Note: the PDK is modified. The flow below ran on IHP SG13G2 with a modified .lib file, in which the cells' delays, pin capacitances and power were randomly rescaled. The results are therefore not those of the original IHP SG13G2. The other PDK files (.lef, .gds, wire RC) are unchanged.

--- config.mk ---
export PLATFORM = ihp-sg13g2
export DESIGN_NAME = tx_response_formatter
export DESIGN_NICKNAME = d
export VERILOG_FILES = /design/src/rtl/tx_response_formatter_pkg.sv /design/src/rtl/tx_response_formatter_byte_fifo.sv /design/src/rtl/tx_response_formatter.sv
export SDC_FILE = /design/constraint.sdc
export NUM_CORES = 1
export LEC_CHECK = 0
export BUFFER_PORTS_ARGS = -buffer_cell sg13g2_buf_2
export CAP_MARGIN = 0
export CORE_UTILIZATION = 53
export CTS_CLUSTER_SIZE = 6
export DETAILED_ROUTE_END_ITERATION = 7
export GPL_TIMING_DRIVEN = 0
export LIB_FILES = /design/modified/sg13g2_stdcell_typ_1p20V_25C.lib
export PLACE_DENSITY_LB_ADDON = 0.12
export SLEW_MARGIN = 15
export SYNTH_ARGS = -nofsm -noshare
export SYNTH_HDL_FRONTEND = slang
export SYNTH_SLANG_ARGS = --single-unit
--- constraint.sdc ---
create_clock -name clk -period 0.8 [get_ports clk]
set_input_delay 0.16 -clock clk [delete_from_list [all_inputs] [get_ports clk]]
set_output_delay 0.16 -clock clk [all_outputs]
set_load 0.05 [all_outputs]
--- src/rtl/tx_response_formatter_pkg.sv ---
// -----------------------------------------------------------------------------
// tx_response_formatter_pkg
// Shared definitions for the register-read response path:
//   - ASCII constants used when rendering a byte as hex text
//   - FSM state encoding of the formatter
//   - nibble_to_ascii: 4-bit value -> uppercase ASCII hex character
// -----------------------------------------------------------------------------
package tx_response_formatter_pkg;

   localparam logic [7:0] ASCII_CR = 8'h0D;
   localparam logic [7:0] ASCII_LF = 8'h0A;
   localparam logic [7:0] ASCII_0  = 8'h30;
   localparam logic [7:0] ASCII_A  = 8'h41;

   typedef enum logic [2:0] {
      ST_IDLE    = 3'd0,
      ST_LOAD    = 3'd1,
      ST_SEND    = 3'd2,
      ST_WAIT_HI = 3'd3,
      ST_WAIT_LO = 3'd4
   } fsm_state_t;

   // 0..9 map onto '0'..'9', 10..15 onto 'A'..'F' (uppercase only).
   function automatic logic [7:0] nibble_to_ascii(input logic [3:0] nibble);
      logic [7:0] result;
      if (nibble < 4'd10) begin
         result = ASCII_0 + {4'd0, nibble};
      end else begin
         result = ASCII_A + {4'd0, nibble - 4'd10};
      end
      return result;
   endfunction

endpackage

--- src/rtl/tx_response_formatter_byte_fifo.sv ---
// -----------------------------------------------------------------------------
// byte_fifo
// Small synchronous byte FIFO holding register read data until the formatter
// is ready to render it.
//
// Ports:
//   clk        in   system clock (rising edge)
//   reset      in   asynchronous active-high reset; empties the FIFO
//   push       in   write request for push_data
//   push_data  in   byte to enqueue
//   pop        in   remove the head entry
//   head_data  out  entry at the read pointer (valid while !empty)
//   count      out  number of stored entries, 0..DEPTH
//   full       out  count == DEPTH
//   empty      out  count == 0
//
// A push while full is accepted only if a pop happens in the same cycle; the
// slot being freed is the one written, and head_data still shows the old
// value during that cycle because the array read is combinational.
// -----------------------------------------------------------------------------
module byte_fifo #(
   parameter int DEPTH = 4,
   parameter int AW    = 2
) (
   input  logic          clk,
   input  logic          reset,
   input  logic          push,
   input  logic [7:0]    push_data,
   input  logic          pop,
   output logic [7:0]    head_data,
   output logic [AW:0]   count,
   output logic          full,
   output logic          empty
);

   localparam logic [AW:0]   FULL_COUNT = (AW + 1)'(DEPTH);
   localparam logic [AW:0]   COUNT_ONE  = 1;
   localparam logic [AW-1:0] PTR_ONE    = 1;

   logic [7:0]    mem [DEPTH];
   logic [AW-1:0] wr_ptr_reg;
   logic [AW-1:0] rd_ptr_reg;
   logic [AW:0]   count_reg;
   logic          do_push;
   logic          do_pop;

   assign empty     = (count_reg == '0);
   assign full      = (count_reg == FULL_COUNT);
   assign count     = count_reg;
   assign head_data = mem[rd_ptr_reg];

   assign do_pop  = pop && !empty;
   assign do_push = push && (!full || do_pop);

   // Storage carries no reset: contents are only observable through count.
   always_ff @(posedge clk) begin
      if (do_push) begin
         mem[wr_ptr_reg] <= push_data;
      end
   end

   // Pointer width equals log2(DEPTH), so wrap-around is natural overflow.
   always_ff @(posedge clk or posedge reset) begin
      if (reset) begin
         wr_ptr_reg <= '0;
         rd_ptr_reg <= '0;
         count_reg  <= '0;
      end else begin
         if (do_push) begin
            wr_ptr_reg <= wr_ptr_reg + PTR_ONE;
         end
         if (do_pop) begin
            rd_ptr_reg <= rd_ptr_reg + PTR_ONE;
         end
         case ({do_push, do_pop})
            2'b10:   count_reg <= count_reg + COUNT_ONE;
            2'b01:   count_reg <= count_reg - COUNT_ONE;
            default: count_reg <= count_reg;
         endcase
      end
   end

endmodule

--- src/rtl/tx_response_formatter.sv ---
// -----------------------------------------------------------------------------
// tx_response_formatter
// Response path between the register file read port and UART_TX. Each read
// byte is queued, rendered as two uppercase ASCII hex characters (optionally
// followed by CR LF) and handed to UART_TX one character at a time using the
// tx_start / tx_busy handshake.
//
// Ports:
//   clk         in   system clock (rising edge)
//   reset       in   asynchronous active-high reset; clears all state
//   rd_valid    in   one-cycle pulse, rd_data is valid
//   rd_data     in   read byte to report
//   tx_busy     in   UART_TX busy flag
//   tx_start    out  one-cycle pulse asking UART_TX to send tx_data
//   tx_data     out  ASCII character, held from one tx_start to the next
//   fifo_count  out  bytes waiting in the FIFO (0..DEPTH)
//   overflow    out  sticky: a read byte was dropped on a full FIFO
//   idle        out  FIFO empty and formatter in IDLE
// -----------------------------------------------------------------------------
module tx_response_formatter
   import tx_response_formatter_pkg::*;
#(
   parameter int DEPTH       = 4,
   parameter int AW          = 2,
   parameter int APPEND_CRLF = 1
) (
   input  logic          clk,
   input  logic          reset,
   input  logic          rd_valid,
   input  logic [7:0]    rd_data,
   input  logic          tx_busy,
   output logic          tx_start,
   output logic [7:0]    tx_data,
   output logic [AW:0]   fifo_count,
   output logic          overflow,
   output logic          idle
);

   // Index of the final character of one rendered byte.
   localparam logic [1:0] LAST_IDX = (APPEND_CRLF != 0) ? 2'd3 : 2'd1;

   fsm_state_t  state_reg;
   logic [7:0]  cur_byte_reg;
   logic [1:0]  char_idx_reg;
   logic        tx_start_reg;
   logic [7:0]  tx_data_reg;
   logic        overflow_reg;

   logic        fifo_pop;
   logic        fifo_full;
   logic        fifo_empty;
   logic [7:0]  fifo_head;
   logic [AW:0] fifo_count_w;
   logic [7:0]  cur_char;

   // The head byte leaves the FIFO only during the LOAD cycle.
   assign fifo_pop = (state_reg == ST_LOAD);

   byte_fifo #(
      .DEPTH (DEPTH),
      .AW    (AW)
   ) u_fifo (
      .clk       (clk),
      .reset     (reset),
      .push      (rd_valid),
      .push_data (rd_data),
      .pop       (fifo_pop),
      .head_data (fifo_head),
      .count     (fifo_count_w),
      .full      (fifo_full),
      .empty     (fifo_empty)
   );

   // Character selected by char_idx for the byte being formatted.
   always_comb begin
      cur_char = 8'h00;
      case (char_idx_reg)
         2'd0:    cur_char = nibble_to_ascii(cur_byte_reg[7:4]);
         2'd1:    cur_char = nibble_to_ascii(cur_byte_reg[3:0]);
         2'd2:    cur_char = ASCII_CR;
         default: cur_char = ASCII_LF;
      endcase
   end

   // A drop happens only when full and the FSM is not freeing a slot now.
   always_ff @(posedge clk or posedge reset) begin
      if (reset) begin
         overflow_reg <= 1'b0;
      end else if (rd_valid && fifo_full && !fifo_pop) begin
         overflow_reg <= 1'b1;
      end
   end

   // Formatter FSM. tx_start is a registered pulse: it defaults low every
   // cycle and is raised only on the SEND -> WAIT_HI transition, so it can
   // never last longer than one cycle. WAIT_HI guards against UART_TX taking
   // a cycle to raise busy after seeing tx_start.
   always_ff @(posedge clk or posedge reset) begin
      if (reset) begin
         state_reg    <= ST_IDLE;
         cur_byte_reg <= 8'h00;
         char_idx_reg <= 2'd0;
         tx_start_reg <= 1'b0;
         tx_data_reg  <= 8'h00;
      end else begin
         tx_start_reg <= 1'b0;
         case (state_reg)
            ST_IDLE: begin
               if (!fifo_empty) begin
                  state_reg <= ST_LOAD;
               end
            end
            ST_LOAD: begin
               cur_byte_reg <= fifo_head;
               char_idx_reg <= 2'd0;
               state_reg    <= ST_SEND;
            end
            ST_SEND: begin
               if (!tx_busy) begin
                  tx_start_reg <= 1'b1;
                  tx_data_reg  <= cur_char;
                  state_reg    <= ST_WAIT_HI;
               end
            end
            ST_WAIT_HI: begin
               if (tx_busy) begin
                  state_reg <= ST_WAIT_LO;
               end
            end
            ST_WAIT_LO: begin
               if (!tx_busy) begin
                  if (char_idx_reg != LAST_IDX) begin
                     char_idx_reg <= char_idx_reg + 2'd1;
                     state_reg    <= ST_SEND;
                  end else if (!fifo_empty) begin
                     state_reg <= ST_LOAD;
                  end else begin
                     state_reg <= ST_IDLE;
                  end
               end
            end
            default: begin
               state_reg <= ST_IDLE;
            end
         endcase
      end
   end

   assign tx_start   = tx_start_reg;
   assign tx_data    = tx_data_reg;
   assign fifo_count = fifo_count_w;
   assign overflow   = overflow_reg;
   assign idle       = (state_reg == ST_IDLE) && fifo_empty;

endmodule

--- ihp-sg13g2_excerpts/config.mk ---
# Some lines of ihp-sg13g2/config.mk
# The design's config.mk overrides what is set with ?=.
export DONT_USE_CELLS += \
sg13g2_lgcp_1 \
sg13g2_sighold \
sg13g2_slgcp_1 \
sg13g2_dfrbp_2
export IO_PLACER_V ?= Metal2
export IO_PLACER_H ?= Metal3
export MIN_ROUTING_LAYER    ?= Metal2
export MAX_ROUTING_LAYER    ?= Metal5
--- ihp-sg13g2_excerpts/tech.lef ---
# Some lines of ihp-sg13g2/lef/sg13g2_tech.lef
LAYER Metal1
  TYPE ROUTING ;
  DIRECTION HORIZONTAL ;
  PITCH 0.42 ;
  WIDTH 0.16 ;
END Metal1
LAYER Metal2
  TYPE ROUTING ;
  DIRECTION VERTICAL ;
  PITCH 0.48 ;
  WIDTH 0.20 ;
END Metal2
LAYER Metal3
  TYPE ROUTING ;
  DIRECTION HORIZONTAL ;
  PITCH 0.42 ;
  WIDTH 0.20 ;
END Metal3
LAYER Metal4
  TYPE ROUTING ;
  DIRECTION VERTICAL ;
  PITCH 0.48 ;
  WIDTH 0.20 ;
END Metal4
LAYER Metal5
  TYPE ROUTING ;
  DIRECTION HORIZONTAL ;
  PITCH 0.42 ;
  WIDTH 0.20 ;
END Metal5
# Some lines of ihp-sg13g2/lef/sg13g2_stdcell.lef
SITE CoreSite
  CLASS CORE ;
  SIZE 0.48 BY 3.78 ;
END CoreSite
--- ihp-sg13g2_excerpts/setRC.tcl ---
# Some lines of ihp-sg13g2/setRC.tcl
# Resistance in kohm and capacitance in pF, per um of wire. Final timing uses extracted values instead.
set_layer_rc -layer Metal2 -resistance 2.53519E-03 -capacitance 1.69121E-04
set_layer_rc -layer Metal3 -resistance 1.54329E-03 -capacitance 1.82832E-04
set_layer_rc -layer Metal4 -resistance 6.31424E-04 -capacitance 1.66454E-04
set_layer_rc -layer Metal5 -resistance 6.84051E-04 -capacitance 8.57431E-05
set_wire_rc -signal -resistance 2.07259E-03 -capacitance 1.73072E-04
set_wire_rc -clock -resistance 2.48603E-03 -capacitance 1.44812E-04
--- ihp-sg13g2_excerpts/modified/cells.lib ---
/* modified .lib: these are not the original PDK's values */
/* An excerpt, not the whole library; the values are the modified ones that the flow read. Cells:
   for some kinds of gate, the type with the most instances after synthesis of the first run. It
   also covers part of the worst setup path after layout of the first run. Delay tables are given
   for some arcs of that path, cut to the rows and columns near its slews and loads. Of an arc's
   conditions, only those that set its delay on the path are kept. Further tables are examples, with
   their first few index points only. Everything else is left out. */
/* /design/modified/sg13g2_stdcell_typ_1p20V_25C.lib (modified) */
library (sg13g2_stdcell_typ_1p20V_25C) {
  delay_model : table_lookup;
  capacitive_load_unit (1,pf);
  leakage_power_unit : "1pW";
  time_unit : "1ns";
  voltage_unit : "1V";
  nom_voltage : 1.2;
  power_lut_template (POWER_7x7ds1) {
    variable_1 : input_transition_time;
    variable_2 : total_output_net_capacitance;
  }
  lu_table_template (TIMING_DELAY_7x7ds1) {
    variable_1 : input_net_transition;
    variable_2 : total_output_net_capacitance;
  }
  power_lut_template (passive_POWER_7x1ds1) {
    variable_1 : input_transition_time;
  }
  cell (sg13g2_a21oi_1) {
    area : 9.072;
    cell_leakage_power : 235.823;
    pin (Y) {
      direction : "output";
      function : "!((A1*A2)+B1)";
      max_capacitance : 0.3;
      timing () {
        related_pin : "A1";
        timing_sense : negative_unate;
        timing_type : combinational;
        cell_rise (TIMING_DELAY_7x7ds1) {
          index_1 ("0.0186, 0.0966");
          index_2 ("0.001, 0.0234, 0.039");
          values ( \
            "0.0347135, 0.13224, 0.198865", \
            "0.0537594, 0.15626, 0.223198" \
          );
        }
      }
    }
    pin (A1) {
      direction : "input";
      capacitance : 0.0029235;
    }
    pin (A2) {
      direction : "input";
      capacitance : 0.00295801;
    }
    pin (B1) {
      direction : "input";
      capacitance : 0.00279194;
    }
  }
  cell (sg13g2_and2_1) {
    area : 9.072;
    cell_leakage_power : 172.013;
    pin (X) {
      direction : "output";
      function : "(A*B)";
      max_capacitance : 0.3;
      timing () {
        related_pin : "A";
        timing_sense : positive_unate;
        timing_type : combinational;
        cell_rise (TIMING_DELAY_7x7ds1) {
          index_1 ("0.0186, 0.0966");
          index_2 ("0.001, 0.0234");
          values ( \
            "0.0590048, 0.120223", \
            "0.0876536, 0.149738" \
          );
        }
      }
    }
    pin (A) {
      direction : "input";
      capacitance : 0.00284767;
    }
    pin (B) {
      direction : "input";
      capacitance : 0.00284045;
    }
  }
  cell (sg13g2_buf_1) {
    area : 7.2576;
    cell_leakage_power : 266.967;
    pin (X) {
      direction : "output";
      function : "A";
      max_capacitance : 0.3;
    }
    pin (A) {
      direction : "input";
      capacitance : 0.00212759;
    }
  }
  cell (sg13g2_buf_4) {
    area : 14.5152;
    pin (X) {
      direction : "output";
      function : "A";
      max_capacitance : 1.2;
      timing () {
        related_pin : "A";
        timing_sense : positive_unate;
        timing_type : combinational;
        cell_rise (TIMING_DELAY_7x7ds1) {
          index_1 ("0.0186, 0.0966");
          index_2 ("0.001, 0.0936");
          values ( \
            "0.0460608, 0.0952068", \
            "0.0731653, 0.12308" \
          );
        }
      }
    }
    pin (A) {
      direction : "input";
      capacitance : 0.00348002;
    }
  }
  cell (sg13g2_dfrbpq_1) {
    area : 48.9888;
    cell_leakage_power : 842.351;
    pin (Q) {
      direction : "output";
      function : "IQ";
      max_capacitance : 0.3;
    }
    pin (CLK) {
      direction : "input";
      capacitance : 0.00249271;
      internal_power () {
        rise_power (passive_POWER_7x1ds1) {
          index_1 ("0.0186, 0.0966");
          values ( \
            "0.00883744, 0.0085284" \
          );
        }
      }
    }
    pin (D) {
      direction : "input";
      capacitance : 0.00127766;
    }
    pin (RESET_B) {
      direction : "input";
      capacitance : 0.00457799;
    }
    ff (IQ,IQN) {
      clear : "RESET_B'";
      clocked_on : "CLK";
      next_state : "D";
    }
  }
  cell (sg13g2_dfrbpq_2) {
    area : 50.8032;
    pin (Q) {
      direction : "output";
      function : "IQ";
      max_capacitance : 0.6;
      timing () {
        related_pin : "CLK";
        timing_sense : non_unate;
        timing_type : rising_edge;
        cell_fall (TIMING_DELAY_7x7ds1) {
          index_1 ("0.0186, 0.0966");
          index_2 ("0.001, 0.0468");
          values ( \
            "0.100078, 0.137501", \
            "0.122624, 0.160004" \
          );
        }
      }
    }
    pin (CLK) {
      direction : "input";
      capacitance : 0.00250115;
    }
    pin (D) {
      direction : "input";
      capacitance : 0.00128095;
    }
    pin (RESET_B) {
      direction : "input";
      capacitance : 0.00461765;
    }
    ff (IQ,IQN) {
      clear : "RESET_B'";
      clocked_on : "CLK";
      next_state : "D";
    }
  }
  cell (sg13g2_inv_1) {
    area : 5.4432;
    cell_leakage_power : 123.486;
    pin (Y) {
      direction : "output";
      function : "!(A)";
      max_capacitance : 0.3;
      timing () {
        related_pin : "A";
        timing_sense : negative_unate;
        timing_type : combinational;
        cell_rise (TIMING_DELAY_7x7ds1) {
          index_1 ("0.0186, 0.0966");
          index_2 ("0.001, 0.0234");
          values ( \
            "0.0133671, 0.055183", \
            "0.0258917, 0.0827964" \
          );
        }
      }
    }
    pin (A) {
      direction : "input";
      capacitance : 0.00283878;
    }
  }
  cell (sg13g2_mux2_1) {
    area : 18.144;
    cell_leakage_power : 423.703;
    pin (X) {
      direction : "output";
      function : "(!S*A0)+(S*A1)";
      max_capacitance : 0.3;
      timing () {
        related_pin : "S";
        timing_sense : negative_unate;
        timing_type : combinational;
        when : "(A0 * !A1)";
        cell_fall (TIMING_DELAY_7x7ds1) {
          index_1 ("0.0186, 0.0966, 0.174");
          index_2 ("0.001, 0.0234");
          values ( \
            "0.12336, 0.182169", \
            "0.153073, 0.211817", \
            "0.172007, 0.230646" \
          );
        }
      }
      internal_power () {
        related_pin : "S";
        rise_power (POWER_7x7ds1) {
          index_1 ("0.0186, 0.0966, 0.174");
          index_2 ("0.001, 0.0234, 0.039");
          values ( \
            "0.0108014, 0.0112543, 0.011287", \
            "0.0106927, 0.0111226, 0.0111921", \
            "0.0106555, 0.0110012, 0.0110745" \
          );
        }
      }
    }
    pin (A0) {
      direction : "input";
      capacitance : 0.00330885;
    }
    pin (A1) {
      direction : "input";
      capacitance : 0.00343269;
    }
    pin (S) {
      direction : "input";
      capacitance : 0.00600987;
    }
  }
  cell (sg13g2_nand2_1) {
    area : 7.2576;
    cell_leakage_power : 154.367;
    pin (Y) {
      direction : "output";
      function : "!(A*B)";
      max_capacitance : 0.3;
    }
    pin (A) {
      direction : "input";
      capacitance : 0.00398258;
    }
    pin (B) {
      direction : "input";
      capacitance : 0.00410981;
    }
  }
  cell (sg13g2_nand2b_1) {
    area : 9.072;
    pin (Y) {
      direction : "output";
      function : "!(!A_N*B)";
      max_capacitance : 0.3;
      timing () {
        related_pin : "A_N";
        timing_sense : positive_unate;
        timing_type : combinational;
        cell_fall (TIMING_DELAY_7x7ds1) {
          index_1 ("0.0186, 0.0966, 0.174");
          index_2 ("0.001, 0.0234, 0.039");
          values ( \
            "0.0563853, 0.142817, 0.200488", \
            "0.0853723, 0.172338, 0.230148", \
            "0.103356, 0.190589, 0.248401" \
          );
        }
      }
    }
    pin (A_N) {
      direction : "input";
      capacitance : 0.00309421;
    }
    pin (B) {
      direction : "input";
      capacitance : 0.00417501;
    }
  }
  cell (sg13g2_nor2_1) {
    area : 7.2576;
    cell_leakage_power : 149.262;
    pin (Y) {
      direction : "output";
      function : "!(A+B)";
      max_capacitance : 0.3;
      timing () {
        related_pin : "A";
        timing_sense : negative_unate;
        timing_type : combinational;
        cell_rise (TIMING_DELAY_7x7ds1) {
          index_1 ("0.0186, 0.0966, 0.174");
          index_2 ("0.001, 0.0234");
          values ( \
            "0.0260077, 0.107209", \
            "0.0406786, 0.126505", \
            "0.0486502, 0.143342" \
          );
        }
      }
    }
    pin (A) {
      direction : "input";
      capacitance : 0.00352719;
    }
    pin (B) {
      direction : "input";
      capacitance : 0.00338611;
    }
  }
  cell (sg13g2_o21ai_1) {
    area : 9.072;
    cell_leakage_power : 179.829;
    pin (Y) {
      direction : "output";
      function : "!((A1+A2)*B1)";
      max_capacitance : 0.3;
      timing () {
        related_pin : "A2";
        timing_sense : negative_unate;
        timing_type : combinational;
        cell_rise (TIMING_DELAY_7x7ds1) {
          index_1 ("0.0186, 0.0966");
          index_2 ("0.001, 0.0234");
          values ( \
            "0.0573141, 0.212037", \
            "0.0861395, 0.246952" \
          );
        }
      }
      internal_power () {
        related_pin : "B1";
        rise_power (POWER_7x7ds1) {
          index_1 ("0.0186, 0.0966, 0.174");
          index_2 ("0.001, 0.0234");
          values ( \
            "0.00208863, 0.002722", \
            "0.00189948, 0.00243091", \
            "0.00208235, 0.00225251" \
          );
        }
      }
    }
    pin (A1) {
      direction : "input";
      capacitance : 0.00330412;
    }
    pin (A2) {
      direction : "input";
      capacitance : 0.00327379;
    }
    pin (B1) {
      direction : "input";
      capacitance : 0.00314544;
    }
  }
  cell (sg13g2_or2_1) {
    area : 9.072;
    pin (X) {
      direction : "output";
      function : "(A+B)";
      max_capacitance : 0.3;
      timing () {
        related_pin : "B";
        timing_sense : positive_unate;
        timing_type : combinational;
        cell_fall (TIMING_DELAY_7x7ds1) {
          index_1 ("0.0186, 0.0966");
          index_2 ("0.001, 0.0234");
          values ( \
            "0.0937578, 0.164367", \
            "0.128595, 0.200147" \
          );
        }
      }
    }
    pin (A) {
      direction : "input";
      capacitance : 0.00237;
    }
    pin (B) {
      direction : "input";
      capacitance : 0.00220524;
    }
  }
  cell (sg13g2_or3_1) {
    area : 12.7008;
    cell_leakage_power : 164.596;
    pin (X) {
      direction : "output";
      function : "(A+B+C)";
      max_capacitance : 0.3;
    }
    pin (A) {
      direction : "input";
      capacitance : 0.00249046;
    }
    pin (B) {
      direction : "input";
      capacitance : 0.00242652;
    }
    pin (C) {
      direction : "input";
      capacitance : 0.00230696;
    }
  }
  cell (sg13g2_tiehi) {
    area : 7.2576;
    cell_leakage_power : 115.552;
    pin (L_HI) {
      direction : "output";
      function : "1";
    }
  }
  cell (sg13g2_xnor2_1) {
    area : 14.5152;
    cell_leakage_power : 375.9;
    pin (Y) {
      direction : "output";
      function : "!(A^B)";
      max_capacitance : 0.3;
      timing () {
        related_pin : "A";
        timing_sense : non_unate;
        timing_type : combinational;
        cell_rise (TIMING_DELAY_7x7ds1) {
          index_1 ("0.0186, 0.0966, 0.174");
          index_2 ("0.001, 0.0234, 0.039");
          values ( \
            "0.0320937, 0.109985, 0.163045", \
            "0.0483433, 0.128964, 0.182239", \
            "0.0584378, 0.145357, 0.199091" \
          );
        }
      }
    }
    pin (A) {
      direction : "input";
      capacitance : 0.00562179;
    }
    pin (B) {
      direction : "input";
      capacitance : 0.00508831;
    }
  }
}
# results with the modified .lib
# After elaboration in Yosys (flattened, before gate mapping)
# Memories as Yosys holds them, arrays and structs flattened. A register that Yosys moved wholly into a read port is not among the register bits.
# Index checks and enable logic that the tools add are counted.
[totals] reg_bits=22 mem_bits_rw=32 input_bits=12 out_inout_bits=14 elab_cells=73 n_memories=1
[mem_list] memory="u_fifo.mem" depth=4 word_bits=8 read_ports=1 rd_clocked_by_memory_dff=1 write_ports=1 line_no="tx_response_formatter_byte_fifo.sv:40" source="logic [7:0] mem [DEPTH];"
[op_classes] addsub=11 magnitude_cmp=2 eq_ne=15 muxes=18 bitwise_logic=1 n_reduce_logical=17
[op_table] cell="8-bit case mux with 3 select lines" n=1
[op_table] cell="7-bit by 4-bit adder with 8-bit output (first input constant)" n=2
[op_table] cell="8-bit two-way mux" n=2
[op_table] cell="3-bit case mux with 5 select lines" n=1
[op_table] cell="6-bit by 4-bit adder with 7-bit output (first input constant)" n=2
[op_table] cell="3-bit two-way mux" n=4
[op_table] cell="2-bit inequality test (second input constant)" n=6
[op_table] cell="4-bit < comparator (second input constant)" n=2
[op_table] cell="4-bit subtractor (second input constant)" n=2
[op_table] cell="2-bit by 1-bit adder with 2-bit output (second input constant)" n=3
[op_table] cell="3-bit by 2-bit equality test with 1-bit output (second input constant)" n=2
[op_table] cell="3-bit equality test (second input constant)" n=2
[op_table] cell="3-bit logical NOT" n=2
[op_table] cell="2-bit two-way mux" n=3
[op_table] cell="3-bit case mux with 2 select lines" n=1
[op_table] cell="1-bit logical AND" n=5
[op_table] cell="1-bit two-way mux" n=5
[op_table] cell="2-bit by 1-bit equality test with 1-bit output (second input constant)" n=2
[op_table] cell="2-bit equality test (second input constant)" n=2
[op_table] cell="2-bit case mux with 2 select lines" n=1
[op_table] cell="4-bit AND reduction" n=1
[op_table] cell="2-bit nonzero test" n=2
[op_table] cell="3-bit by 1-bit adder with 3-bit output (second input constant)" n=1
[op_table] cell="3-bit by 1-bit equality test with 1-bit output (second input constant)" n=1
[op_table] cell="7 further kinds" n=9

# Longest topological paths before layout
# Gate-level depths: netlist of the first run.
[logic_depth] ltp_word=7 mapped_depth=8

# Hierarchy
# A second synthesis of the first run with hierarchy kept.
[hier_totals] cells_unflattened=244 area_unflattened_um2=5435.9
[modules_own_cells] mod="byte_fifo" n_inst=1 cells_each=129 area_each_um2=3409.3 seq_area_each_um2=1910.6
[modules_own_cells] mod="tx_response_formatter" n_inst=1 cells_each=115 area_each_um2=2026.7 seq_area_each_um2=1028.8

# Worst setup path after synthesis of the first run
# OpenSTA, ideal clock, no wires.
[synth_path] path_kind="reg-to-output" start="register u_fifo.count_reg[1] (netlist: u_fifo.count[1])" end="output idle" t_arrival_ns=0.887 setup_slack_ns=-0.247 stages_incl_launch_ff=5 path_buffers=2 cell_sequence="dfrbpq_1 buf_1 or3_1 buf_1 nor4_1"
[synth_via] elab_chain_len=2
[synth_rtl] element="start: declaration" line_no="tx_response_formatter_byte_fifo.sv:43" source="logic [AW:0] count_reg;"
[synth_rtl] element="start signal: assignment" line_no="tx_response_formatter_byte_fifo.sv:76" source="2'b10: count_reg <= count_reg + COUNT_ONE;"
[synth_rtl] element="start signal: assignment" line_no="tx_response_formatter_byte_fifo.sv:77" source="2'b01: count_reg <= count_reg - COUNT_ONE;"
[synth_rtl] element="start signal: assignment" line_no="tx_response_formatter_byte_fifo.sv:78" source="default: count_reg <= count_reg;"
[synth_rtl] element="3-bit logical NOT" line_no="tx_response_formatter_byte_fifo.sv:47" source="assign empty = (count_reg == '0);"
[synth_rtl] element="1-bit logical AND" line_no="tx_response_formatter.sv:153" source="assign idle = (state_reg == ST_IDLE) && fifo_empty;"
[synth_rtl] element="end: declaration" line_no="tx_response_formatter.sv:36" source="output logic idle"
# No other way between the ends.

# Final worst setup path of the first run
[layout_path] start="register u_fifo.count_reg[0] (netlist: u_fifo.count[0])" end="memory u_fifo.mem[0][4]"
[layout_via] elab_chain_len=7
[layout_rtl] element="3-bit logical NOT" line_no="tx_response_formatter_byte_fifo.sv:47"
[layout_rtl] element="1-bit logical NOT" line_no="tx_response_formatter_byte_fifo.sv:52" source="assign do_pop = pop && !empty;"
[layout_rtl] element="1-bit logical AND" line_no="tx_response_formatter_byte_fifo.sv:52"
[layout_rtl] element="1-bit logical OR *" line_no="tx_response_formatter_byte_fifo.sv:53" source="assign do_push = push && (!full || do_pop);"
[layout_rtl] element="1-bit logical AND *" line_no="tx_response_formatter_byte_fifo.sv:53"
[layout_rtl] element="1-bit two-way mux *" line_no="tx_response_formatter_byte_fifo.sv:57" source="if (do_push) begin"
[layout_rtl] element="1-bit two-way mux (not written as such) *" line_no="tx_response_formatter_byte_fifo.sv:58" source="mem[wr_ptr_reg] <= push_data;"
[layout_rtl] element="end: declaration" line_no="tx_response_formatter_byte_fifo.sv:40"
# Mark *: on every way between the ends. The rest lies on a longest branch, timed or not.

# Use of the excerpt's cells after synthesis of the first run
[synth_cell_usage] cell_type="dfrbpq_1" n=60 area_um2=2939.3
[synth_cell_usage] cell_type="mux2_1" n=46 area_um2=834.6
[synth_cell_usage] cell_type="o21ai_1" n=14 area_um2=127.0
[synth_cell_usage] cell_type="buf_1" n=11 area_um2=79.8
[synth_cell_usage] cell_type="inv_1" n=11 area_um2=59.9
[synth_cell_usage] cell_type="nand2_1" n=9 area_um2=65.3
[synth_cell_usage] cell_type="nor2_1" n=9 area_um2=65.3
[synth_cell_usage] cell_type="nand2b_1" n=7 area_um2=63.5
[synth_cell_usage] cell_type="a21oi_1" n=5 area_um2=45.4
[synth_cell_usage] cell_type="xnor2_1" n=4 area_um2=58.1
[synth_cell_usage] cell_type="or3_1" n=2 area_um2=25.4
[synth_cell_usage] cell_type="buf_4" n=1 area_um2=14.5
[synth_cell_usage] cell_type="and2_1" n=1 area_um2=9.1
[synth_cell_usage] cell_type="or2_1" n=1 area_um2=9.1
[synth_cell_usage] cell_type="tiehi" n=1 area_um2=7.3
[synth_cell_usage] cell_type="other types (18)" n=50 area_um2=778.2
[synth_cell_usage] cell_type="total" n=232 area_um2=5181.8

# Slew, load and delay along the final worst setup path of the first run
# With extracted wires. A load is pins plus wire; the timer also models wire resistance, so a delay can differ from the table's value at that load.
[layout_path_start] path_kind="reg-to-reg" launch_clk_at_ns=0.1970
[layout_arcs] cell_type="dfrbpq_2" pins="CLK->Q" edges="rise->fall" wire_delay_in_ns=0.0000 in_slew_ns=0.0179 load_pF=0.0144 arc_delay_ns=0.1108 t_out_ns=0.3078
[layout_arcs] cell_type="nand2b_1" pins="A_N->Y" edges="fall->fall" wire_delay_in_ns=0.0001 in_slew_ns=0.0211 load_pF=0.0095 arc_delay_ns=0.0900 t_out_ns=0.3979
[layout_arcs] cell_type="or2_1" pins="B->X" edges="fall->fall" wire_delay_in_ns=0.0001 in_slew_ns=0.0604 load_pF=0.0081 arc_delay_ns=0.1349 t_out_ns=0.5329
[layout_arcs] cell_type="o21ai_1" pins="A2->Y" edges="fall->rise" wire_delay_in_ns=0.0001 in_slew_ns=0.0456 load_pF=0.0045 arc_delay_ns=0.0918 t_out_ns=0.6248
[layout_arcs] cell_type="buf_4" pins="A->X" edges="rise->rise" wire_delay_in_ns=0.0000 in_slew_ns=0.0807 load_pF=0.0116 arc_delay_ns=0.0733 t_out_ns=0.6981
[layout_arcs] cell_type="nand3b_1" pins="A_N->Y" edges="rise->rise" wire_delay_in_ns=0.0001 in_slew_ns=0.0203 load_pF=0.0041 arc_delay_ns=0.0582 t_out_ns=0.7564
[layout_arcs] cell_type="buf_4" pins="A->X" edges="rise->rise" wire_delay_in_ns=0.0000 in_slew_ns=0.0402 load_pF=0.0723 arc_delay_ns=0.0907 t_out_ns=0.8472
[layout_arcs] cell_type="mux2_1" pins="S->X" edges="rise->fall" wire_delay_in_ns=0.0015 in_slew_ns=0.0563 load_pF=0.0043 arc_delay_ns=0.1464 t_out_ns=0.9950
[layout_capture] t_arrival_ns=0.9950 required_time_ns=0.9225 setup_slack_ns=-0.0726

# results with the modified .lib
==> run summary, run 1 <==
Max-fanout violation count: 1
Yosys warnings: 1
Failing checks: fanout limit, setup timing
CP most frequent cell: buf_4
Top-area cell type share of the netlist area: 0.567
Crit path cell chain: nand2b_1, or2_1, o21ai_1, buf_4, nand3b_1, buf_4, mux2_1
RSZ-0062 raised after global routing: true
First-pass GRT wire length: 13.4 mm
MaxCap Viol Count: 0
Fmax: 1150 MHz
Clock Skew: 0.00423 ns
FP Rows: 25
PortBufs: 23
Placed cell area: 0.00573 mm^2
Hold Crit Class: input port to flip-flop
Leakage: 434 nW
Commonest non-fill, non-tap cell in the layout: dfrbpq_1
DR WL/cell: 22.4 um
Crit path max-delay cell type: mux2_1
Syn-to-layout area delta: 27.0%
CTS sink cnt: 60
Clock buffer depth: 2
Critical path capture point type: flip-flop
Latest clock arrival within the worst-skew pair: 0.20 ns
Dominant register cell in the synthesized netlist: dfrbpq_1
Initial antenna violation count: 0
Startpoint types: flip-flop
Vias per cell: 5.47
CP Data Arrival Time: 1.00 ns
Max FFs per register: 32
Largest net degree at the start of global routing: 17
WL final: 8.12 mm
Num CTS Buffers: 17
Post-synth top area cell: dfrbpq_1
DRC viols: 0
Final hold vios: 0
Pre-Repair DR Iteration Count: 4
Via Count: 1,985
Setup TNS: -1.24 ns
Flops & latches, synth: 60
Gr ovfl total: 0
Die width: 134 um
Crit path required time: 0.92 ns
Cell at the root of the clock tree: buf_4
Hold_buf cts: 0
Tmin final: 0.873 ns
Synth area leaders: dfrbpq_1, mux2_1, mux4_1
Commonest cells after routing, fill and taps aside: dfrbpq_1, buf_1, mux2_1, buf_2, tiehi
Fin util: 0.708
Share of layout cells above drive strength 1: 0.196
Fin. max-slew vios: 0
Mapped Cells: 232
Slew headroom: 0.925
Clock slew at reported path FFs: 0.02 ns
Filler cells: 401
Buf/Inv on CP: 2
CP delay by family, top: simple AND/OR/NAND/NOR gates
Total global-route track usage: 0.0690
I/O pin count: 26
Syn_area_per_cell: 22.3 um^2
Final setup fails: 33
Slew @ Worst Pin: 0.189 ns
TritonCTS clock tree: built
Seq/Total Area, Yosys: 0.567
Final period util: 1.09
Mapped cell area: 0.00518 mm^2
ANT nets after route: 0
Cell area after layout: 0.00658 mm^2
Synth unique cells: 33
Nets: 362
Final Wtd Congestion: 0.455
Core ar.: 0.00930 mm^2
Crit path kind: flip-flop to flip-flop
Initial core utilization: 0.557
N_diodes: 0
CTS H-tree depth: 4
Post-DP HPWL: 5.39 mm
Max stage delay on crit path: 0.15 ns
Pwr Density: 1940 mW/mm^2
Full die area: 0.0179 mm^2
Peak supply drop: 23.2 mV
Worst-path fanout max: 8
Vias in the first global route: 2,120
Iteration-0 DRC count of the detailed router: 91
Status: complete, but fails checks
Final WS setup: -0.0725 ns
Tap Cells: 0
Die height: 134 um
[what timing repair did]
action,in CTS,in global routing
setup endpoints to repair,45,45
pin swaps,10,9
resized for setup,12,5
setup buffers,33,10
endpoints found under the hold margin,0,0
[area by class of cell]
cell class	instances	area (um^2)	share of cell area
sequential	60	2950	0.448
multi-input combinational	143	2040	0.309
timing repair buffer	70	671	0.102
clock buffer	32	508	0.0772
tie	33	240	0.0364
buffer	13	112	0.0171
inverter	12	67.1	0.0102
[Yosys cell counts, types with 2 or more instances]
| cell type | number |
|---|---|
| dfrbpq_1 | 60 |
| mux2_1 | 46 |
| o21ai_1 | 14 |
| buf_1 | 11 |
| inv_1 | 11 |
| nand2_1 | 9 |
| nor2_1 | 9 |
| mux4_1 | 8 |
| nand2b_1 | 7 |
| nand3_1 | 6 |
| a21oi_1 | 5 |
| nor3_1 | 5 |
| a22oi_1 | 4 |
| nor2b_1 | 4 |
| xnor2_1 | 4 |
| nor3_2 | 3 |
| nor4_1 | 3 |
| xor2_1 | 3 |
| a21o_1 | 2 |
| buf_2 | 2 |
| nand3b_1 | 2 |
| nand4_1 | 2 |
| or3_1 | 2 |
[cells by family (layout without fill, tap and decap cells)]
logic type | after synthesis | after routing | synth area share
flip-flops | 60 | 60 | 0.567
other | 2 | 33 | 0.00280
multiplexers | 54 | 54 | 0.220
AO/OA/AOI/OAI | 26 | 26 | 0.0493
buffers and inverters | 27 | 127 | 0.0392
XOR/XNOR | 7 | 7 | 0.0196
AND/OR/NAND/NOR | 56 | 56 | 0.102
[per-layer routing]
layer   vias up  wire, um  GRT usage
Metal3       23      3530      0.109
Metal1     1086         -          -
Metal4        0       119          0
Metal5        -         0          0
Metal2      876      4470      0.174
[tightest hold or removal path, stage by stage]
cell     delay [ns]
buf_2          0.05
inv_1          0.04
a21oi_1        0.02
[worst paths after layout]
kind                                    endpoint  cells after the start  slack, ns            start
worst max-delay path            u_fifo.mem[0][4]                      7      -0.07  u_fifo.count[0]
min in group asynchronous        u_fifo.count[0]                      3       0.23            reset
worst max register to register  u_fifo.mem[0][4]                      7      -0.07  u_fifo.count[0]
worst min register to register        tx_data[3]                      2       0.17       tx_data[3]
worst min-delay path                state_reg[2]                      3        0.1          tx_busy
max in group asynchronous             tx_data[3]                      4       0.39            reset
[metrics by stage]
| step | cells | setup slack [ns] | hold WS [ns] | power, mW |
|---|---|---|---|---|
| CTS | 360 | -0.0705 | 0.0887 | 12.8 |
| detailed placement | 298 | -0.351 | 0.169 | 9.83 |
| floorplan | 263 | -0.0793 | 0.162 | 8.92 |
| global placement | 286 | -0.238 | 0.166 | 9.68 |
| global route | 363 | -0.124 | 0.0856 | 13.5 |
| finish | 363 | -0.0725 | 0.0967 | 12.8 |
[where the power goes]
part           internal (mW)  switching [mW]
logic                   2.67            2.07
clock network           1.67           0.843
registers               4.90           0.600
No activity file was read; power rests on OpenSTA's default activity.
==> inputs of run 2 (changes only) <==
CORE_UTILIZATION = 54   (was 53)
CTS_BUF_LIST = sg13g2_buf_4 sg13g2_buf_8   (was not set)
GPL_ROUTABILITY_DRIVEN = 0   (was not set)
# results with the modified .lib
==> run summary, run 2 (same netlist as run 1, synthesis figures left out) <==
Gr ovfl total: 0 (unchanged)
Fin. max-slew vios: 0 (unchanged)
Gate power share: 0.372 (about the same)
Vias per cell: 5.48 (was 5.47)
Final WS setup: -0.0702 ns (was -0.0725 ns)
Final setup fails: 33 (unchanged)
Net Sw Frac: 0.281 (was 0.276)
Pre-Repair DR Iteration Count: 4 (unchanged)
Clock Skew: 0.00308 ns (was 0.00423 ns)
Fin util: 0.709 (was 0.708)
FP Rows: 25 (unchanged)
Buf/Inv on CP: 2 (unchanged)
Syn-to-layout area delta: 25.9% (was 27.0%)
Max FFs per register: 32 (unchanged)
Initial core utilization: 0.563 (was 0.557)
Total global-route track usage: 0.0681 (was 0.0690)
Crit path required time: 0.93 ns (was 0.92 ns)
Crit path kind: flip-flop to flip-flop (unchanged)
Slew @ Worst Pin: 0.195 ns (was 0.189 ns)
Filler cells: 417 (was 401)
Max-fanout violation count: 1 (unchanged)
Hold_buf cts: 0 (unchanged)
Iteration-0 DRC count of the detailed router: 101 (was 91)
CP Data Arrival Time: 1.00 ns (about the same)
Status: complete, but fails checks (unchanged)
Metal3 wire length: 3.52 mm (was 3.53 mm)
P_int: 9.03 mW (was 9.24 mW)
Hold Crit Class: input port to flip-flop (unchanged)
Pre-CTS setup slack: -0.354 ns (was -0.351 ns)
Hold WS: 0.0920 ns (was 0.0967 ns)
Clock slew at reported path FFs: 0.02 ns (about the same)
TritonCTS clock tree: built (unchanged)
Cell at the root of the clock tree: buf_4 (unchanged)
CTS H-tree depth: 4 (unchanged)
WL Metal4: 45 um (was 119 um)
Vias in the first global route: 2,101 (was 2,120)
Latest clock arrival within the worst-skew pair: 0.20 ns (about the same)
Final hold vios: 0 (unchanged)
Commonest non-fill, non-tap cell in the layout: dfrbpq_1 (unchanged)
Pwr Density: 1920 mW/mm^2 (was 1940 mW/mm^2)
DR WL/cell: 22.4 um (about the same)
Setup TNS: -1.50 ns (was -1.24 ns)
WL Metal2: 4.47 mm (about the same)
Clk pwr share: 0.189 (was 0.197)
Share of layout cells above drive strength 1: 0.184 (was 0.196)
Leakage: 420 nW (was 434 nW)
Post-DP HPWL: 5.35 mm (was 5.39 mm)
Die width: 133 um (was 134 um)
Net Switching: 3.53 mW (was 3.52 mW)
PortBufs: 23 (unchanged)
Tap Cells: 0 (unchanged)
Peak supply drop: 19.4 mV (was 23.2 mV)
Startpoint types: flip-flop (unchanged)
Fmax: 1150 MHz (about the same)
I/O pin count: 26 (unchanged)
N_diodes: 0 (unchanged)
Crit path max-delay cell type: mux2_1 (unchanged)
Max stage delay on crit path: 0.14 ns (was 0.15 ns)
Tmin final: 0.870 ns (was 0.873 ns)
ANT nets after route: 0 (unchanged)
Slew headroom: 0.922 (was 0.925)
WL final: 8.04 mm (was 8.12 mm)
Part of the power in registers: 0.440 (was 0.431)
Die height: 133 um (was 134 um)
Full die area: 0.0177 mm^2 (was 0.0179 mm^2)
DRC viols: 0 (unchanged)
CTS sink cnt: 60 (unchanged)
MaxCap Viol Count: 0 (unchanged)
Core ar.: 0.00921 mm^2 (was 0.00930 mm^2)
Largest net degree at the start of global routing: 17 (unchanged)
RSZ-0062 raised after global routing: true (unchanged)
Final period util: 1.09 (about the same)
Worst-path fanout max: 8 (unchanged)
CP delay by family, top: simple AND/OR/NAND/NOR gates (unchanged)
Nets: 358 (was 362)
First-pass GRT wire length: 13.1 mm (was 13.4 mm)
Initial antenna violation count: 0 (unchanged)
Clock buffer depth: 2 (unchanged)
Via Count: 1,969 (was 1,985)
Commonest cells after routing, fill and taps aside: dfrbpq_1, mux2_1, buf_1, tiehi, buf_2 (was dfrbpq_1, buf_1, mux2_1, buf_2, tiehi)
Failing checks: fanout limit, setup timing (unchanged)
Crit path cell chain: nand2b_1, or2_1, o21ai_1, buf_4, nand3b_1, buf_8, mux2_1 (was nand2b_1, or2_1, o21ai_1, buf_4, nand3b_1, buf_4, mux2_1)
Num CTS Buffers: 17 (unchanged)
Critical path capture point type: flip-flop (unchanged)
## run 2: cell types whose count changed in the layout (fill, tap and decap cells not counted)
cell / before / now
buf_2: 35 / 27
inv_1: 11 / 26
nand2b_1: 7 / 6
buf_16: 1 / 0
buf_8: 20 / 23
buf_1: 55 / 42
nand2b_2: 1 / 2
## run 2: cell type report
cell class                      instances  area (um^2)  area share
Sequential cell                        60         2950       0.451
Multi-Input combinational cell        143         2040       0.313
Timing Repair Buffer                   67          624      0.0956
Clock buffer                           17          392      0.0600
Tie cell                               33          240      0.0367
Buffer                                 12          134      0.0206
Clock inverter                         15         81.6      0.0125
Inverter                               12         67.1      0.0103
## run 2: per-layer routing
metal	share of wire	up-vias	global-route usage
Metal5	0	-	0
Metal3	0.44	10	0.109
Metal4	0.0056	0	0
Metal2	0.56	871	0.171
Metal1	-	1088	-
## run 2: through the flow
stage | std cells | power (mW) | cell area [um^2]
after floorplan | 263 | 8.92 | 5430
after global placement | 286 | 9.68 | 5640
after detailed placement | 298 | 9.84 | 5730
after CTS | 361 | 12.6 | 6540
after global routing | 359 | 13.3 | 6530
final | 359 | 12.6 | 6530
## run 2: final timing paths
check	from	endpoint	slack, ns	depth (start not counted)
setup / recovery	u_fifo.count[0]	u_fifo.mem[0][0]	-0.07	7
hold / removal	tx_busy	state_reg[2]	0.09	3
setup reg to reg	u_fifo.count[0]	u_fifo.mem[0][0]	-0.07	7
hold reg to reg	tx_data[3]	tx_data[3]	0.17	2
max in group asynchronous	reset	tx_data[0]	0.44	4
min in group asynchronous	reset	cur_byte_reg[2]	0.20	3
## run 2: timing repair
item	in CTS	in global routing
setup endpoints to repair	45	46
pin swaps	10	9
setup buffers	34	6
resized for setup	12	8
## run 2: power by group through the flow
| stage | Clock [mW] | Combinational [mW] | Sequential (mW) |
|---|---|---|---|
| after floorplan | 0 | 3.16 | 5.76 |
| after global placement | 0 | 4.17 | 5.52 |
| after detailed placement | 0 | 4.30 | 5.54 |
| after CTS | 2.40 | 4.72 | 5.52 |
| after global routing | 2.56 | 5.05 | 5.67 |
| final | 2.37 | 4.66 | 5.52 |
## run 2: worst reg2reg max path: stages, from the launching register on
cell and delay (ns):
dfrbpq_2 0.11, nand2b_1 0.09, or2_1 0.13, o21ai_1 0.10
buf_4 0.08, nand3b_1 0.08, buf_8 0.07, mux2_1 0.14
==> inputs of run 3 (changes only) <==
ABC_AREA = 1   (was not set)
CORE_UTILIZATION = 55   (was 54)
# results with the modified .lib
==> run summary, run 3 <==
Die width: 136 um (was 133 um)
Die height: 136 um (was 133 um)
Max FFs per register: 32 (unchanged)
Via Count: 2,604 (was 1,969)
CTS H-tree depth: 4 (unchanged)
Post-synth top area cell: dfrbpq_1 (unchanged)
N_diodes: 0 (unchanged)
DRC viols: 0 (unchanged)
Most numerous cell in the Yosys netlist: nor2_1 (was dfrbpq_1)
Synth area leaders: dfrbpq_1, nor2_1, nor3_1 (was dfrbpq_1, mux2_1, mux4_1)
Slew headroom: 0.940 (was 0.922)
Latest clock arrival within the worst-skew pair: 0.20 ns (about the same)
Final setup fails: 0 (was 33)
CTS sink cnt: 60 (unchanged)
Gr ovfl total: 0 (unchanged)
CP most frequent cell: buf_2
Top-area cell type share of the netlist area: 0.529 (was 0.567)
Tap Cells: 0 (unchanged)
Hold Crit Class: input port to flip-flop (unchanged)
Iteration-0 DRC count of the detailed router: 92 (was 101)
Crit path required time: 0.92 ns (was 0.93 ns)
Syn-to-layout area delta: 20.6% (was 25.9%)
PortBufs: 24 (was 23)
FP Rows: 26 (was 25)
ANT nets after route: 0 (unchanged)
Crit path kind: flip-flop to flip-flop (unchanged)
Total power: 12.2 mW (was 12.6 mW)
Initial core utilization: 0.566 (was 0.563)
Worst-path fanout max: 8 (unchanged)
Hold path startpoint: rd_data[1] (was tx_busy)
Startpoint types: flip-flop (unchanged)
Clock slew at reported path FFs: 0.02 ns (about the same)
Worst reg2reg startpoint: u_fifo.rd_ptr_reg[0] (was u_fifo.count[0])
Largest net degree at the start of global routing: 17 (unchanged)
Fin. max-slew vios: 0 (unchanged)
Post-DP HPWL: 7.18 mm (was 5.35 mm)
Final hold vios: 0 (unchanged)
Cell area after layout: 0.00670 mm^2 (was 0.00653 mm^2)
Max-fanout violation count: 1 (unchanged)
Final period util: 0.921 (was 1.09)
Mapped Cells: 377 (was 232)
Critical Path Source: u_fifo.rd_ptr_reg[0] (was u_fifo.count[0])
TritonCTS clock tree: built (unchanged)
Setup TNS: 0 ns (was -1.50 ns)
First-pass GRT wire length: 14.9 mm (was 13.1 mm)
Commonest non-fill, non-tap cell in the layout: nor2_1 (was dfrbpq_1)
CP Data Arrival Time: 0.86 ns (was 1.00 ns)
Slew @ Worst Pin: 0.151 ns (was 0.195 ns)
Nets: 490 (was 358)
Core ar.: 0.00981 mm^2 (was 0.00921 mm^2)
DR WL/cell: 19.3 um (was 22.4 um)
Syn_area_per_cell: 14.7 um^2 (was 22.3 um^2)
Cell at the root of the clock tree: buf_4 (unchanged)
MaxCap Viol Count: 0 (unchanged)
Full die area: 0.0184 mm^2 (was 0.0177 mm^2)
Synth cell count leaders: nor2_1, dfrbpq_1, nor3_1 (was dfrbpq_1, mux2_1, o21ai_1)
Total global-route track usage: 0.0733 (was 0.0681)
Crit path max-delay cell type: buf_1 (was mux2_1)
WL Metal2: 5.08 mm (was 4.47 mm)
WL Metal4: 375 um (was 45 um)
Flops & latches, synth: 60 (unchanged)
Failing checks: fanout limit (was fanout limit, setup timing)
Clock buffer depth: 2 (unchanged)
Vias in the first global route: 2,601 (was 2,101)
Share of layout cells above drive strength 1: 0.179 (was 0.184)
Mapped cell area: 0.00556 mm^2 (was 0.00518 mm^2)
Dominant register cell in the synthesized netlist: dfrbpq_1 (unchanged)
Yosys warnings: 1 (unchanged)
Seq/Total Area, Yosys: 0.529 (was 0.567)
Pwr Density: 1810 mW/mm^2 (was 1920 mW/mm^2)
Clock Skew: 0.00546 ns (was 0.00308 ns)
Tmin final: 0.737 ns (was 0.870 ns)
Critical path capture point type: flip-flop (unchanged)
Status: complete, but fails checks (unchanged)
Leakage: 459 nW (was 420 nW)
Placed cell area: 0.00614 mm^2 (was 0.00573 mm^2)
Fmax: 1360 MHz (was 1150 MHz)
Num CTS Buffers: 17 (unchanged)
WL final: 9.26 mm (was 8.04 mm)
Vias per cell: 5.43 (was 5.48)
Max stage delay on crit path: 0.11 ns (was 0.14 ns)
Initial antenna violation count: 0 (unchanged)
Crit path cell chain: buf_1, inv_1, buf_2, buf_2, buf_2, nor2_1, nor3_1, nor3_1, a21oi_1 (was nand2b_1, or2_1, o21ai_1, buf_4, nand3b_1, buf_8, mux2_1)
Synth unique cells: 21 (was 33)
Metal3 wire length: 3.80 mm (was 3.52 mm)
I/O pin count: 26 (unchanged)
Peak supply drop: 12.9 mV (was 19.4 mV)
Pre-Repair DR Iteration Count: 4 (unchanged)
Commonest cells after routing, fill and taps aside: nor2_1, dfrbpq_1, inv_1, nor3_1, a21oi_1 (was dfrbpq_1, mux2_1, buf_1, tiehi, buf_2)
[run 3: changes by cell type in the layout (fill, tap and decap cells not counted), sizes merged, moves of 14 or more]
| cell | previous run | this run |
|---|---|---|
| buf | 96 | 80 |
| inv | 27 | 61 |
| a21oi | 5 | 37 |
| mux2 | 46 | 0 |
| o21ai | 14 | 0 |
| nor2 | 10 | 119 |
| nor3 | 8 | 64 |
[run 3: report_power, final]
part / switching (mW) / internal (mW)
registers: 0.650 / 4.83
clock network: 0.781 / 1.44
logic: 2.75 / 1.71
total: 4.18 / 7.99
[run 3: worst paths after layout]
kind,to,cells after the start,slack [ns]
setup / recovery,cur_byte_reg[2],9,0.06
hold / removal,u_fifo.mem[0][1],3,0.09
setup reg to reg,cur_byte_reg[2],9,0.06
hold reg to reg,overflow,2,0.17
max in group asynchronous,cur_byte_reg[2],4,0.43
min in group asynchronous,overflow,3,0.20
[run 3: critical path: cells and delay by family (launching register included)]
| family | cells | cell delay (ns) |
|---|---|---|
| flops | 1 | 0.10 |
| simple gates | 3 | 0.15 |
| compound gates | 1 | 0.03 |
| buf+inv | 5 | 0.40 |
[run 3: timing repair]
item / CTS / global route
pin swaps: 4 / 3
setup endpoints to repair: 32 / 34
gates resized for setup: 7 / 15
hold buffers: 0 / 0
setup buffers: 4 / 5
[run 3: through the flow]
stage	utilization	setup WS (ns)	hold slack (ns)	cells
6_report	0.683	0.0635	0.0901	480
5_1_grt	0.683	-0.00139	0.0812	480
3_5_place_dp	0.626	-0.146	0.163	450
3_3_place_gp	0.612	0.00484	0.164	432
2_1_floorplan	-	0.00292	0.168	408
4_1_cts	0.673	0.00563	0.0786	475
[run 3: cell type report]
type | count | area, um^2
flip-flops and latches | 60 | 2940
multi-input cells | 246 | 2200
inverters | 57 | 321
tie cells | 33 | 240
fillers | 479 | 3110
plain buffers | 12 | 131
clock inverters | 4 | 21.8
repair buffers | 51 | 452
clock buffers | 17 | 392
[run 3: logic make-up after synthesis]
kind of cell | Yosys count | share of synthesized area
AOI/OAI and AO/OA | 42 | 0.0741
xor gates and xnor gates | 7 | 0.0183
buffers and inverters | 69 | 0.0810
DFF | 60 | 0.529
other | 2 | 0.00261
and+or+nand+nor | 197 | 0.295
[run 3: per-layer routing]
layer,global-route usage,share of wire,vias to the layer above
Metal1,-,-,1420
Metal2,0.190,0.55,1120
Metal3,0.112,0.41,64
Metal4,0,0.040,0
Metal5,0,0,-
